<file path="config.mk">
export PLATFORM = asap7
export DESIGN_NAME = axis_weight_rotator_sched
export DESIGN_NICKNAME = d
export VERILOG_FILES = /design/src/rtl/axis_weight_rotator_sched.sv
export SDC_FILE = /design/constraint.sdc
export NUM_CORES = 1
export LEC_CHECK = 0
export BUFFER_PORTS_ARGS = -buffer_cell BUFx2_ASAP7_75t_R
export CAP_MARGIN = 20
export CORE_ASPECT_RATIO = 1.75
export CORE_MARGIN = 1
export CORE_UTILIZATION = 61
export CORNER = BC
export DETAILED_ROUTE_END_ITERATION = 10
export GPL_TIMING_DRIVEN = 0
export HOLD_SLACK_MARGIN = 5.0
export PLACE_DENSITY = 0.94
export SLEW_MARGIN = 20
export SYNTH_ARGS = -nofsm -noshare
export SYNTH_HDL_FRONTEND = slang
export SYNTH_SLANG_ARGS = --single-unit
</file>
<file path="constraint.sdc">
# times in ps, capacitances in fF
create_clock -name aclk -period 490 [get_ports aclk]
set_clock_uncertainty 10 [all_clocks]
set_input_delay 49 -clock aclk [delete_from_list [all_inputs] [get_ports aclk]]
set_output_delay 49 -clock aclk [all_outputs]
set_load 1 [all_outputs]
</file>
<file path="src/rtl/axis_weight_rotator_sched.sv">
// Read-side scheduler for the rotator's two-bank weight BRAM.
// Tracks bank fill state and replays each filled bank as config beats followed by weight beats.
module axis_weight_rotator_sched #(
    parameter int BITS_R_ADDR    = 10,
    parameter int BITS_KH        = 4,
    parameter int BITS_IM_CIN    = 10,
    parameter int BITS_IM_COLS   = 10,
    parameter int BITS_IM_BLOCKS = 8,
    parameter int BITS_CFG       = 4
) (
    input  logic                      aclk,
    input  logic                      aresetn,
    output logic                      w_ready,
    output logic                      w_bank,
    input  logic                      w_done,
    input  logic [BITS_KH-1:0]        w_kh_1,
    input  logic [BITS_IM_CIN-1:0]    w_cin_1,
    input  logic [BITS_IM_COLS-1:0]   w_cols_1,
    input  logic [BITS_IM_BLOCKS-1:0] w_blocks_1,
    input  logic [BITS_CFG-1:0]       w_cfg_1,
    output logic                      r_valid,
    input  logic                      r_ready,
    output logic                      r_bank,
    output logic [BITS_R_ADDR-1:0]    r_addr,
    output logic                      r_is_config,
    output logic                      r_cin_last,
    output logic                      r_top_blk,
    output logic                      r_bot_blk,
    output logic                      r_last,
    output logic                      err_ovf
);

    typedef enum logic [1:0] {
        S_IDLE    = 2'd0,
        S_CONFIG  = 2'd1,
        S_WEIGHTS = 2'd2
    } state_t;

    state_t                    r_state;
    logic [1:0]                r_full;
    logic                      r_wb;
    logic                      r_rb;
    logic [BITS_KH-1:0]        r_kh;
    logic [BITS_IM_CIN-1:0]    r_cin;
    logic [BITS_IM_COLS-1:0]   r_col;
    logic [BITS_IM_BLOCKS-1:0] r_blk;

    logic [BITS_KH-1:0]        r_cfg_kh_1     [2];
    logic [BITS_IM_CIN-1:0]    r_cfg_cin_1    [2];
    logic [BITS_IM_COLS-1:0]   r_cfg_cols_1   [2];
    logic [BITS_IM_BLOCKS-1:0] r_cfg_blocks_1 [2];
    logic [BITS_CFG-1:0]       r_cfg_cfg_1    [2];

    logic                      w_accept;
    logic                      w_hs;
    logic                      w_release;
    logic [1:0]                w_full_nxt;

    logic [BITS_KH-1:0]        w_cur_kh_1;
    logic [BITS_IM_CIN-1:0]    w_cur_cin_1;
    logic [BITS_IM_COLS-1:0]   w_cur_cols_1;
    logic [BITS_IM_BLOCKS-1:0] w_cur_blocks_1;
    logic [BITS_R_ADDR-1:0]    w_cfg_end;
    logic [BITS_R_ADDR-1:0]    w_wgt_base;

    state_t                    w_state_nxt;
    logic                      w_valid_nxt;
    logic                      w_bank_nxt;
    logic [BITS_R_ADDR-1:0]    w_addr_nxt;
    logic [BITS_KH-1:0]        w_kh_nxt;
    logic [BITS_IM_CIN-1:0]    w_cin_nxt;
    logic [BITS_IM_COLS-1:0]   w_col_nxt;
    logic [BITS_IM_BLOCKS-1:0] w_blk_nxt;
    logic                      w_is_config_nxt;
    logic                      w_cin_last_nxt;
    logic                      w_top_nxt;
    logic                      w_bot_nxt;
    logic                      w_last_nxt;

    assign w_ready  = ~r_full[r_wb];
    assign w_bank   = r_wb;
    assign w_accept = w_done & w_ready;
    assign w_hs     = r_valid & r_ready;

    // A bank being replayed is full, so a release and an accept never target the same bank.
    always_comb begin
        w_full_nxt = r_full;
        if (w_release) w_full_nxt[r_rb] = 1'b0;
        if (w_accept)  w_full_nxt[r_wb] = 1'b1;
    end

    always_ff @(posedge aclk or negedge aresetn) begin
        if (!aresetn) begin
            r_full  <= 2'b00;
            r_wb    <= 1'b0;
            r_rb    <= 1'b0;
            err_ovf <= 1'b0;
        end else begin
            r_full <= w_full_nxt;
            if (w_accept)           r_wb    <= ~r_wb;
            if (w_release)          r_rb    <= ~r_rb;
            if (w_done && !w_ready) err_ovf <= 1'b1;
        end
    end

    // NOTE: no reset on the field store; a bank's fields are only read while that bank is full.
    always_ff @(posedge aclk) begin
        if (w_accept) begin
            r_cfg_kh_1[r_wb]     <= w_kh_1;
            r_cfg_cin_1[r_wb]    <= w_cin_1;
            r_cfg_cols_1[r_wb]   <= w_cols_1;
            r_cfg_blocks_1[r_wb] <= w_blocks_1;
            r_cfg_cfg_1[r_wb]    <= w_cfg_1;
        end
    end

    assign w_cur_kh_1     = r_cfg_kh_1[r_rb];
    assign w_cur_cin_1    = r_cfg_cin_1[r_rb];
    assign w_cur_cols_1   = r_cfg_cols_1[r_rb];
    assign w_cur_blocks_1 = r_cfg_blocks_1[r_rb];
    assign w_cfg_end      = BITS_R_ADDR'(r_cfg_cfg_1[r_rb]);
    assign w_wgt_base     = w_cfg_end + BITS_R_ADDR'(1);

    // Weight addresses are contiguous (cin outer, kh inner), so the address simply
    // increments and only rewinds at a column or block boundary.
    always_comb begin
        // NOTE: every next-value signal is defaulted to hold first, so no latch can be inferred.
        w_state_nxt = r_state;
        w_valid_nxt = r_valid;
        w_bank_nxt  = r_bank;
        w_addr_nxt  = r_addr;
        w_kh_nxt    = r_kh;
        w_cin_nxt   = r_cin;
        w_col_nxt   = r_col;
        w_blk_nxt   = r_blk;
        w_release   = 1'b0;

        case (r_state)
            S_IDLE: begin
                if (r_full[r_rb]) begin
                    w_state_nxt = S_CONFIG;
                    w_valid_nxt = 1'b1;
                    w_bank_nxt  = r_rb;
                    w_addr_nxt  = '0;
                    w_kh_nxt    = '0;
                    w_cin_nxt   = '0;
                    w_col_nxt   = '0;
                    w_blk_nxt   = '0;
                end
            end
            S_CONFIG: begin
                if (w_hs) begin
                    w_addr_nxt = r_addr + BITS_R_ADDR'(1);
                    if (r_addr == w_cfg_end) begin
                        w_state_nxt = S_WEIGHTS;
                        w_kh_nxt    = '0;
                        w_cin_nxt   = '0;
                    end
                end
            end
            S_WEIGHTS: begin
                if (w_hs) begin
                    if (r_kh != w_cur_kh_1) begin
                        w_kh_nxt   = r_kh + BITS_KH'(1);
                        w_addr_nxt = r_addr + BITS_R_ADDR'(1);
                    end else if (r_cin != w_cur_cin_1) begin
                        w_kh_nxt   = '0;
                        w_cin_nxt  = r_cin + BITS_IM_CIN'(1);
                        w_addr_nxt = r_addr + BITS_R_ADDR'(1);
                    end else if (r_col != w_cur_cols_1) begin
                        w_kh_nxt   = '0;
                        w_cin_nxt  = '0;
                        w_col_nxt  = r_col + BITS_IM_COLS'(1);
                        w_addr_nxt = w_wgt_base;
                    end else if (r_blk != w_cur_blocks_1) begin
                        w_state_nxt = S_CONFIG;
                        w_kh_nxt    = '0;
                        w_cin_nxt   = '0;
                        w_col_nxt   = '0;
                        w_blk_nxt   = r_blk + BITS_IM_BLOCKS'(1);
                        w_addr_nxt  = '0;
                    end else begin
                        w_state_nxt = S_IDLE;
                        w_valid_nxt = 1'b0;
                        w_release   = 1'b1;
                    end
                end
            end
            default: begin
                w_state_nxt = S_IDLE;
                w_valid_nxt = 1'b0;
            end
        endcase

        // Tags are derived from the beat about to be presented; during a stall nothing
        // advances, so they recompute to the same values.
        w_is_config_nxt = (w_state_nxt == S_CONFIG);
        w_cin_last_nxt  = (w_state_nxt == S_WEIGHTS) && (w_cin_nxt == w_cur_cin_1);
        w_top_nxt       = w_valid_nxt && (w_blk_nxt == '0);
        w_bot_nxt       = w_valid_nxt && (w_blk_nxt == w_cur_blocks_1);
        w_last_nxt      = (w_state_nxt == S_WEIGHTS) &&
                          (w_blk_nxt == w_cur_blocks_1) && (w_col_nxt == w_cur_cols_1) &&
                          (w_cin_nxt == w_cur_cin_1) && (w_kh_nxt == w_cur_kh_1);
    end

    // NOTE: sequential state uses non-blocking assignments so every register samples pre-edge values.
    always_ff @(posedge aclk or negedge aresetn) begin
        if (!aresetn) begin
            r_state     <= S_IDLE;
            r_valid     <= 1'b0;
            r_bank      <= 1'b0;
            r_addr      <= '0;
            r_kh        <= '0;
            r_cin       <= '0;
            r_col       <= '0;
            r_blk       <= '0;
            r_is_config <= 1'b0;
            r_cin_last  <= 1'b0;
            r_top_blk   <= 1'b0;
            r_bot_blk   <= 1'b0;
            r_last      <= 1'b0;
        end else begin
            r_state     <= w_state_nxt;
            r_valid     <= w_valid_nxt;
            r_bank      <= w_bank_nxt;
            r_addr      <= w_addr_nxt;
            r_kh        <= w_kh_nxt;
            r_cin       <= w_cin_nxt;
            r_col       <= w_col_nxt;
            r_blk       <= w_blk_nxt;
            r_is_config <= w_is_config_nxt;
            r_cin_last  <= w_cin_last_nxt;
            r_top_blk   <= w_top_nxt;
            r_bot_blk   <= w_bot_nxt;
            r_last      <= w_last_nxt;
        end
    end

endmodule

</file>
[After elaboration in Yosys (flattened, before gate mapping)]
Memories as Yosys holds them, arrays and structs flattened.
Index checks and enable logic that the tools add are counted.
Word-level totals
  output and inout bits: 20
  memory bits (read-only): 0
  register bits after elaboration: 56
  latch bits: 0
  logic and storage cells: 146
  memories: 5
  bits of input ports: 40
  memory bits (writable): 72
Cells by class
  $mul: 0
  bitwise logic cells: 8
  add/subtract/negate cells: 6
  reduce and logical (&&, ||, !) cells: 15
  eq/ne operators: 17
  shift operators: 0
  div/mod/pow operators: 0
  order comparisons: 4
  mux-type cells: 74
Memory list
  r_cfg_cin_1: depth 2, bits a word 10, rd ports 1, clocked after Yosys merged registers in 0, wr ports 1, line 49  | logic [BITS_IM_CIN-1:0] r_cfg_cin_1 [2];
  r_cfg_cols_1: depth 2, bits a word 10, rd ports 1, clocked after Yosys merged registers in 0, wr ports 1, line 50  | logic [BITS_IM_COLS-1:0] r_cfg_cols_1 [2];
  r_cfg_blocks_1: depth 2, bits a word 8, rd ports 1, clocked after Yosys merged registers in 0, wr ports 1, line 51  | logic [BITS_IM_BLOCKS-1:0] r_cfg_blocks_1 [2];
  r_cfg_cfg_1: depth 2, bits a word 4, rd ports 1, clocked after Yosys merged registers in 0, wr ports 1, line 52  | logic [BITS_CFG-1:0] r_cfg_cfg_1 [2];
  r_cfg_kh_1: depth 2, bits a word 4, rd ports 1, clocked after Yosys merged registers in 0, wr ports 1, line 48  | logic [BITS_KH-1:0] r_cfg_kh_1 [2];
Operators with widths (number)
  two-way mux 10 bit: 21
  one-hot mux 10 bit (3 select lines): 2
  two-way mux 8 bit: 6
  two-way mux 4 bit: 8
  adder 10 x 1 -> 10 bit (second input constant): 3
  two-way mux 1 bit: 21
  equality test 10 bit: 2
  != test 10 bit: 2
  one-hot mux 10 bit (2 select lines): 1
  two-way mux 2 bit: 9
  one-hot mux 8 bit (2 select lines): 1
  one-hot mux 4 bit (3 select lines): 1
  equality test 10 x 4 -> 1 bit: 1
  logical AND 1 bit: 10
  adder 8 x 1 -> 8 bit (second input constant): 1
  equality test 8 bit: 1
  zero test 8 bit: 1
  != test 8 bit: 1
  != test 2 bit (second input constant): 3
  one-hot mux 2 bit (3 select lines): 1
  adder 4 x 1 -> 5 bit (second input constant): 1
  != test 5 bit (second input constant): 1
  AND reduction 5 bit: 1
  adder 4 x 1 -> 4 bit (second input constant): 1
  16 further kinds: 24

[Longest topological paths before layout]
Gate-level depths: netlist of run 1.
An unclocked memory read counts as a cell.
  depth after elaboration: 13
  gate-level depth with buffers: 15
  depth with buffers taken out: 12

[Worst setup path before layout of run 1]
No wires, ideal clock.
  kind: flip-flop to flip-flop
  start point: reg r_rb
  end point: reg r_last
  stages on the path, launching flop included: 16
  buffers on the path: 3
  path slack: 70.4 ps
  clock period less this slack: 419.6 ps
  data arrival time: 394.7 ps
  library setup time: 14.9 ps
  path through: DFFASRHQNx1 > BUFx6f > AND2x2 > AO21x2 > XNOR2x1 > OR5x1 > BUFx3 > OR4x2 > OR3x1 > BUFx3 > OA211x2 > OR3x1 > XOR2x2 > AND3x1 > AND5x1 > AND4x1
Between the ends
  word-level cells in the longest chain between the ends: 13
  elaborated cells on any way between the ends: 62
  classes of those cells: eq/ne (10); mux (43); reduce/logical (4); memory (5)
Ends and longest elaborated chain
  from (decl): line 42  | logic r_rb;
  from (signal assigned): line 101  | if (w_release) r_rb <= ~r_rb;
  memory (2 x 8 bit)
  != test 8 bit: line 175  | end else if (r_blk != w_cur_blocks_1) begin
  two-way mux 8 bit: line 175
  two-way mux 8 bit: line 170  | end else if (r_col != w_cur_cols_1) begin
  two-way mux 8 bit: line 166  | end else if (r_cin != w_cur_cin_1) begin
  two-way mux 8 bit: line 163  | if (r_kh != w_cur_kh_1) begin
  two-way mux 8 bit: line 162  | if (w_hs) begin
  one-hot mux 8 bit (2 select lines) (*): line 138  | case (r_state)
  net w_blk_nxt[2]: line 73  | logic [BITS_IM_BLOCKS-1:0] w_blk_nxt;
  equality test 8 bit (*): line 202  | (w_blk_nxt == w_cur_blocks_1) && (w_col_nxt == w_cur_cols_1) &&
  logical AND 1 bit (*): line 201  | w_last_nxt = (w_state_nxt == S_WEIGHTS) &&
  logical AND 1 bit (*) (2 in a row): line 202
  logical AND 1 bit (*): line 203  | (w_cin_nxt == w_cur_cin_1) && (w_kh_nxt == w_cur_kh_1);
  net w_last_nxt: line 78  | logic w_last_nxt;
  to (signal assigned): line 235  | r_last <= w_last_nxt;
  to (decl): line 29  | output logic r_last,
Mark *: on every way through the listed nets, which the timed path passes. The rest lies on a longest branch. The select of a mux whose other input is x is not followed.
A chain may end at the register's enable or synchronous reset.

[Worst setup path in the final report of run 1]
Ends and elaborated chain as after synthesis.

==> results of run 1 <==
==> stage by stage <==
stage               util, %  cell area, um^2
floorplan                 -            114.8
global placement      67.63            123.0
global route          73.99            134.6
finish                73.99            134.6
CTS                   73.99            134.6
detailed placement    67.63            123.0
==> power groups by stage <==
stage	Sequential (mW)	Combinational, mW	Clock [mW]
floorplan	0.640	0.634	0
global placement	0.646	0.690	0
detailed placement	0.648	0.699	0
CTS	0.640	0.719	0.507
global route	0.651	0.756	0.523
finish	0.646	0.737	0.511
==> kinds of logic (layout without fill, tap and decap cells) <==
kind of cell | after synthesis | after routing | synth area share (%)
buffers and inverters | 111 | 276 | 5.820
xor gates and xnor gates | 80 | 80 | 11.52
DFF | 127 | 127 | 37.20
other | 1 | 55 | 0.03889
and+or+nand+nor | 288 | 288 | 23.75
AOI/OAI and AO/OA | 239 | 239 | 21.67
==> sequential cells by signal, indices dropped and copies added, names as in the netlist, 2 cells and up <==
register,flops
r_state,2
r_cfg_cfg_1,8
r_cfg_kh_1,8
r_kh,4
r_cfg_cols_1,20
r_col,10
r_cfg_cin_1,20
r_cin,10
r_addr,10
r_cfg_blocks_1,16
r_full,2
r_blk,8
==> synthesized netlist by cell type, types with 3 or more instances <==
master         n  share of area (%)
BUFx3          8               0.62
OR2x2         18                1.4
XNOR2x2       50                7.1
OAI21x1       21                2.2
OR3x1         32                2.5
AO32x1         7               0.73
NAND3x1        3               0.43
INVx1         68                2.6
OA211x2       11                1.1
AND3x1        20                1.6
XOR2x2        21                3.0
DFFASRHQNx1   55                 19
AO21x2         4               0.36
AND2x2        54                4.2
XOR2x1         4               0.62
AOI22x1        3               0.39
AO21x1       145                 11
OR5x1          4               0.41
BUFx2         29                1.9
NAND2x1       27                2.1
OA31x2         3               0.58
AND4x1         9               0.82
OR4x1         22                2.0
NOR2x1        82                6.4
OA21x2        24                2.2
AO22x1         3               0.35
AO221x1        5               0.65
AOI21x1        5               0.52
BUFx6f         4               0.52
XNOR2x1        5               0.78
DFFHQNx1      72                 19
AND5x1         9               0.93
NOR3x1         4               0.57
AO31x2         3               0.62
==> critical path, cell delays in order, from the launching register on <==
cell and delay (ps):
DFFASRHQNx1 52, INVx2 16, BUFx6f 18, BUFx4f 20, AO21x1 28, XNOR2x2 29
OR4x1 29, OR4x2 42, OR3x1 23, BUFx3 19, OA211x2 23, OR3x1 28
XOR2x2 27, AND3x1 16, AND5x1 32, AND4x1 24
==> worst paths after layout <==
check | startpoint | end | slack (ps) | cells after the start
worst min-delay path | aresetn | err_ovf$_DFFE_PN0P_ | 5 | 1
worst max-delay path | r_rb$_DFFE_PN0P_ | r_last$_DFF_PN0_ | 28 | 15
worst min register to register | err_ovf$_DFFE_PN0P_ | err_ovf$_DFFE_PN0P_ | 28 | 1
worst max register to register | r_rb$_DFFE_PN0P_ | r_last$_DFF_PN0_ | 28 | 15
max in group asynchronous | aresetn | r_blk[3]$_DFF_PN0_ | 413 | 1
min in group aclk | w_done | err_ovf$_DFFE_PN0P_ | 8 | 4
==> final cells by class <==
class | count | area share [%]
clock buffers | 24 | 4.052
repair buffers | 133 | 7.206
clock inverters | 8 | 0.5309
flip-flops and latches | 127 | 31.10
well taps | 132 | 2.861
tie cells | 55 | 1.788
multi-input cells | 607 | 47.60
plain buffers | 42 | 2.611
inverters | 69 | 2.254
==> layer usage <==
layer  share of wire (%)  routed length, um  GRT usage [%]
M6                 0.071                  2              0
M7                     0                  0              0
M3                    58               1618          33.01
M2                    27                768          25.71
M4                   9.8                276          2.354
M5                   5.2                145          5.736
==> qor.csv, run 1 <==
metric,value,unit
most frequent cells in the layout,"BUFx2 (163), AO21x1 (145), NOR2x1 (82)",
crit path DAT,500,ps
#FFs+latches synth,127,
"Hold Vio Cnt, Final",0,
Hold Slack,5.100,ps
io pins,60,
largest net degree at the start of global routing,56,
average wire per standard cell,2.348,um
multi-input combinational cell area,64.05,um^2
"Setup violations, final",0,
dpl cells,1091,
maximum VDD drop,4802,uV
Min-Delay Path Class,in2async,
"leading cell type in the layout, fill and taps excluded",BUFx2,
crit path launch type,flip-flop,
Synth Instances,846,
switching share of power,30.21,%
setup TNS,0,ps
internal power,1.322,mW
Ys Warns,1,
P_leak,87.12,nW
slew at the pin closest to its max-slew limit,209.8,ps
max-cap violation count,0,
Initial Util,61.85,%
GRT overflow,0,
"Req. time, crit path",527,ps
Clock Power Share,27.0,%
combinational share of power,38.9,%
placer congestion estimate,0.6235,
gr usage total,13.95,%
Reg area,41.84,um^2
global-route wire length before repair,4353,um
post-route ant nets,0,
drt via density,7.628,
detailed-route via count,9131,
Netlist cell types,44,
Max-slew headroom,34.43,%
crit path max fanout,10,
P&R area growth vs syn,19.62,%
cts hold-fix bufs,74,
total power,1.894,mW
H-tree lvl count,4,
CP Class,reg2reg,
number of fill cells,762,
DRC,0,
TritonRoute pass-1 iters,4,
Max Root-Sink Buffers,2,
WL final,2810,um
Post-CTS Resized,0,
"Slew Viols, Final",0,
CP Capture Type,flip-flop,
switching pwr,0.5723,mW
outcome,"complete, no violations",
total CTS buffers,17,
pre-CTS WS,37.08,ps
initial DRC count,175,
power density over the cells,14080,mW/mm^2
Final Cycle Share,94.31,%
final worst slack,27.87,ps
Most used DFF post-synth,DFFHQNx1,
"Cell Count, Final, Fillers Out",1197,
"Seq/Total Area, Yosys",37.20,%
Max Freq,2164,MHz
clock latency on the worst-skew pair,63,ps
Chip Width,12.27,um
CTS clock-pin slew for the worst setup and hold paths,13,ps
Core Rows,66,
placed wire-length estimate,1841,um
port bufs,59,
vias in the first global route,8560,
CTS tree,done,
post-CTS setup buffers,0,
min Tclk post-route,462.1,ps
Placeable Area,181.9,um^2
ANT cells,0,
sequential share of power,34.1,%
clock sinks,127,
Die ar.,244.9,um^2
post-synthesis cell area,112.5,um^2
clock root cell,BUFx4,
fraction of layout cells with a size suffix above 1,37.84,%
"Async S/R FF share, synth",43.31,%
average cell area after synthesis,0.1330,um^2
Final nets,1092,
RSZ-0062 raised after global routing,no,
DIE HEIGHT,19.96,um
No activity file was read; power rests on OpenSTA's default activity.
==> inputs of run 2 (changes only) <==
Settings changed: PLACE_DENSITY 0.94 to default, PLACE_DENSITY_LB_ADDON from default to 0.2.
==> run 2 against run 1 <==
Worst setup slack improved by 1.2 ps. Sequential cell count unchanged. Largest power group unchanged. Maximum frequency up 0.25%. Final area is essentially flat.
==> qor.csv, run 2 (synthesized netlist as in run 1, its figures left out) <==
metric,value,unit
outcome,"complete, no violations",
CTS clock-pin slew for the worst setup and hold paths,12,ps
cts hold-fix bufs,74,
combinational share of power,38.7,%
placed instance area,123.0,um^2
clock sinks,127,
Post-CTS Resized,0,
WL M2,765,um
switching pwr,0.5382,mW
internal power,1.313,mW
"Cell Count, Final, Fillers Out",1197,
Min-Delay Path Class,in2reg,
biggest registers after layout,"r_cfg_cin_1 x20, r_cfg_cols_1 x20, r_cfg_blocks_1 x16",
clock latency on the worst-skew pair,64,ps
switching share of power,29.07,%
pre-CTS WS,34.45,ps
vias in the first global route,8014,
GRT overflow,0,
post-route cell area,134.4,um^2
power density over the cells,13770,mW/mm^2
M3 wire len,1394,um
"Hold Vio Cnt, Final",0,
largest net degree at the start of global routing,56,
Chip Width,12.27,um
max-cap violation count,0,
ANT cells,0,
io pins,60,
Max Root-Sink Buffers,2,
Max-slew headroom,40.96,%
P_leak,86.98,nW
total power,1.851,mW
CP Class,reg2reg,
maximum VDD drop,4824,uV
crit path DAT,499,ps
average wire per standard cell,2.024,um
DIE HEIGHT,19.96,um
clock root cell,BUFx4,
fraction of layout cells with a size suffix above 1,37.84,%
min Tclk post-route,461.0,ps
Final Cycle Share,94.08,%
slew at the pin closest to its max-slew limit,188.9,ps
Placeable Area,181.9,um^2
M4 wire length,194,um
most frequent cells in the layout,"BUFx2 (163), AO21x1 (145), NOR2x1 (82)",
port bufs,59,
Die ar.,244.9,um^2
CTS tree,done,
crit path launch type,flip-flop,
crit path max fanout,10,
H-tree lvl count,4,
setup TNS,0,ps
placer congestion estimate,0.5835,
post-CTS setup buffers,0,
post-route ant nets,0,
sequential share of power,34.5,%
placed wire-length estimate,1834,um
RSZ-0062 raised after global routing,no,
gr usage total,12.30,%
WL final,2423,um
"leading cell type in the layout, fill and taps excluded",BUFx2,
final worst slack,29.03,ps
TritonRoute pass-1 iters,4,
Clock Power Share,26.8,%
Max Freq,2169,MHz
Final nets,1092,
DRC,0,
total CTS buffers,17,
"Setup violations, final",0,
"Req. time, crit path",528,ps
drt via density,6.977,
P&R area growth vs syn,19.52,%
global-route wire length before repair,3844,um
CP Capture Type,flip-flop,
Core Rows,66,
initial DRC count,151,
dpl cells,1091,
"Slew Viols, Final",0,
Initial Util,61.85,%
detailed-route via count,8351,
-- run 2: worst paths after layout --
check	startpoint	end	slack (ps)	depth (start not counted)
max in group asynchronous	aresetn	r_col[4]$_DFF_PN0_	418	1
worst min register to register	err_ovf$_DFFE_PN0P_	err_ovf$_DFFE_PN0P_	29	1
min in group asynchronous	aresetn	r_addr[0]$_DFFE_PN0P_	14	1
worst min-delay path	w_cin_1[3]	r_cfg_cin_1[0][3]$_DFFE_PP_	13	4
worst max register to register	r_rb$_DFFE_PN0P_	r_last$_DFF_PN0_	29	15
worst max-delay path	r_rb$_DFFE_PN0P_	r_last$_DFF_PN0_	29	15
-- run 2: per-stage QoR --
stage	hold slack (ps)	util, %
after CTS	11.17	73.92
final	13.31	73.92
after detailed placement	28.65	67.63
after global placement	27.48	67.63
after floorplan	22.10	-
after global routing	11.18	73.92
-- run 2: power by group through the flow --
| stage | clock (mW) | combinational (mW) | sequential [mW] |
|---|---|---|---|
| global route | 0.511 | 0.742 | 0.645 |
| floorplan | 0 | 0.634 | 0.640 |
| global placement | 0 | 0.691 | 0.646 |
| detailed placement | 0 | 0.697 | 0.647 |
| CTS | 0.498 | 0.713 | 0.638 |
| finish | 0.497 | 0.716 | 0.638 |
-- run 2: area by class of cell --
cell class / instances / area, um^2
Sequential cell: 127 / 41.84
Tie cell: 55 / 2.406
Inverter: 69 / 3.033
Clock buffer: 24 / 5.336
Fill cell: 954 / 47.43
Multi-Input combinational cell: 607 / 64.05
Timing Repair Buffer: 133 / 9.696
Tap cell: 132 / 3.849
Buffer: 42 / 3.514
Clock inverter: 8 / 0.7144
-- run 2: worst max-delay path: stages (launching register included) --
cell         delay, ps
DFFASRHQNx1         51
INVx2               15
BUFx6f              18
BUFx4f              19
AO21x1              28
XNOR2x2             29
OR4x1               30
OR4x2               42
OR3x1               23
BUFx3               19
OA211x2             24
OR3x1               27
XOR2x2              27
AND3x1              17
AND5x1              34
AND4x1              25
-- run 2: layer usage --
layer  share of wire [%]  track usage [%]  vias up
M1                     -                -     3237
M2                    32            22.84     4583
M3                    58            29.18      468
M4                   8.0            3.449       61
M5                   2.8            3.435        2
M6                     0                0        0
M7                     0                0        -
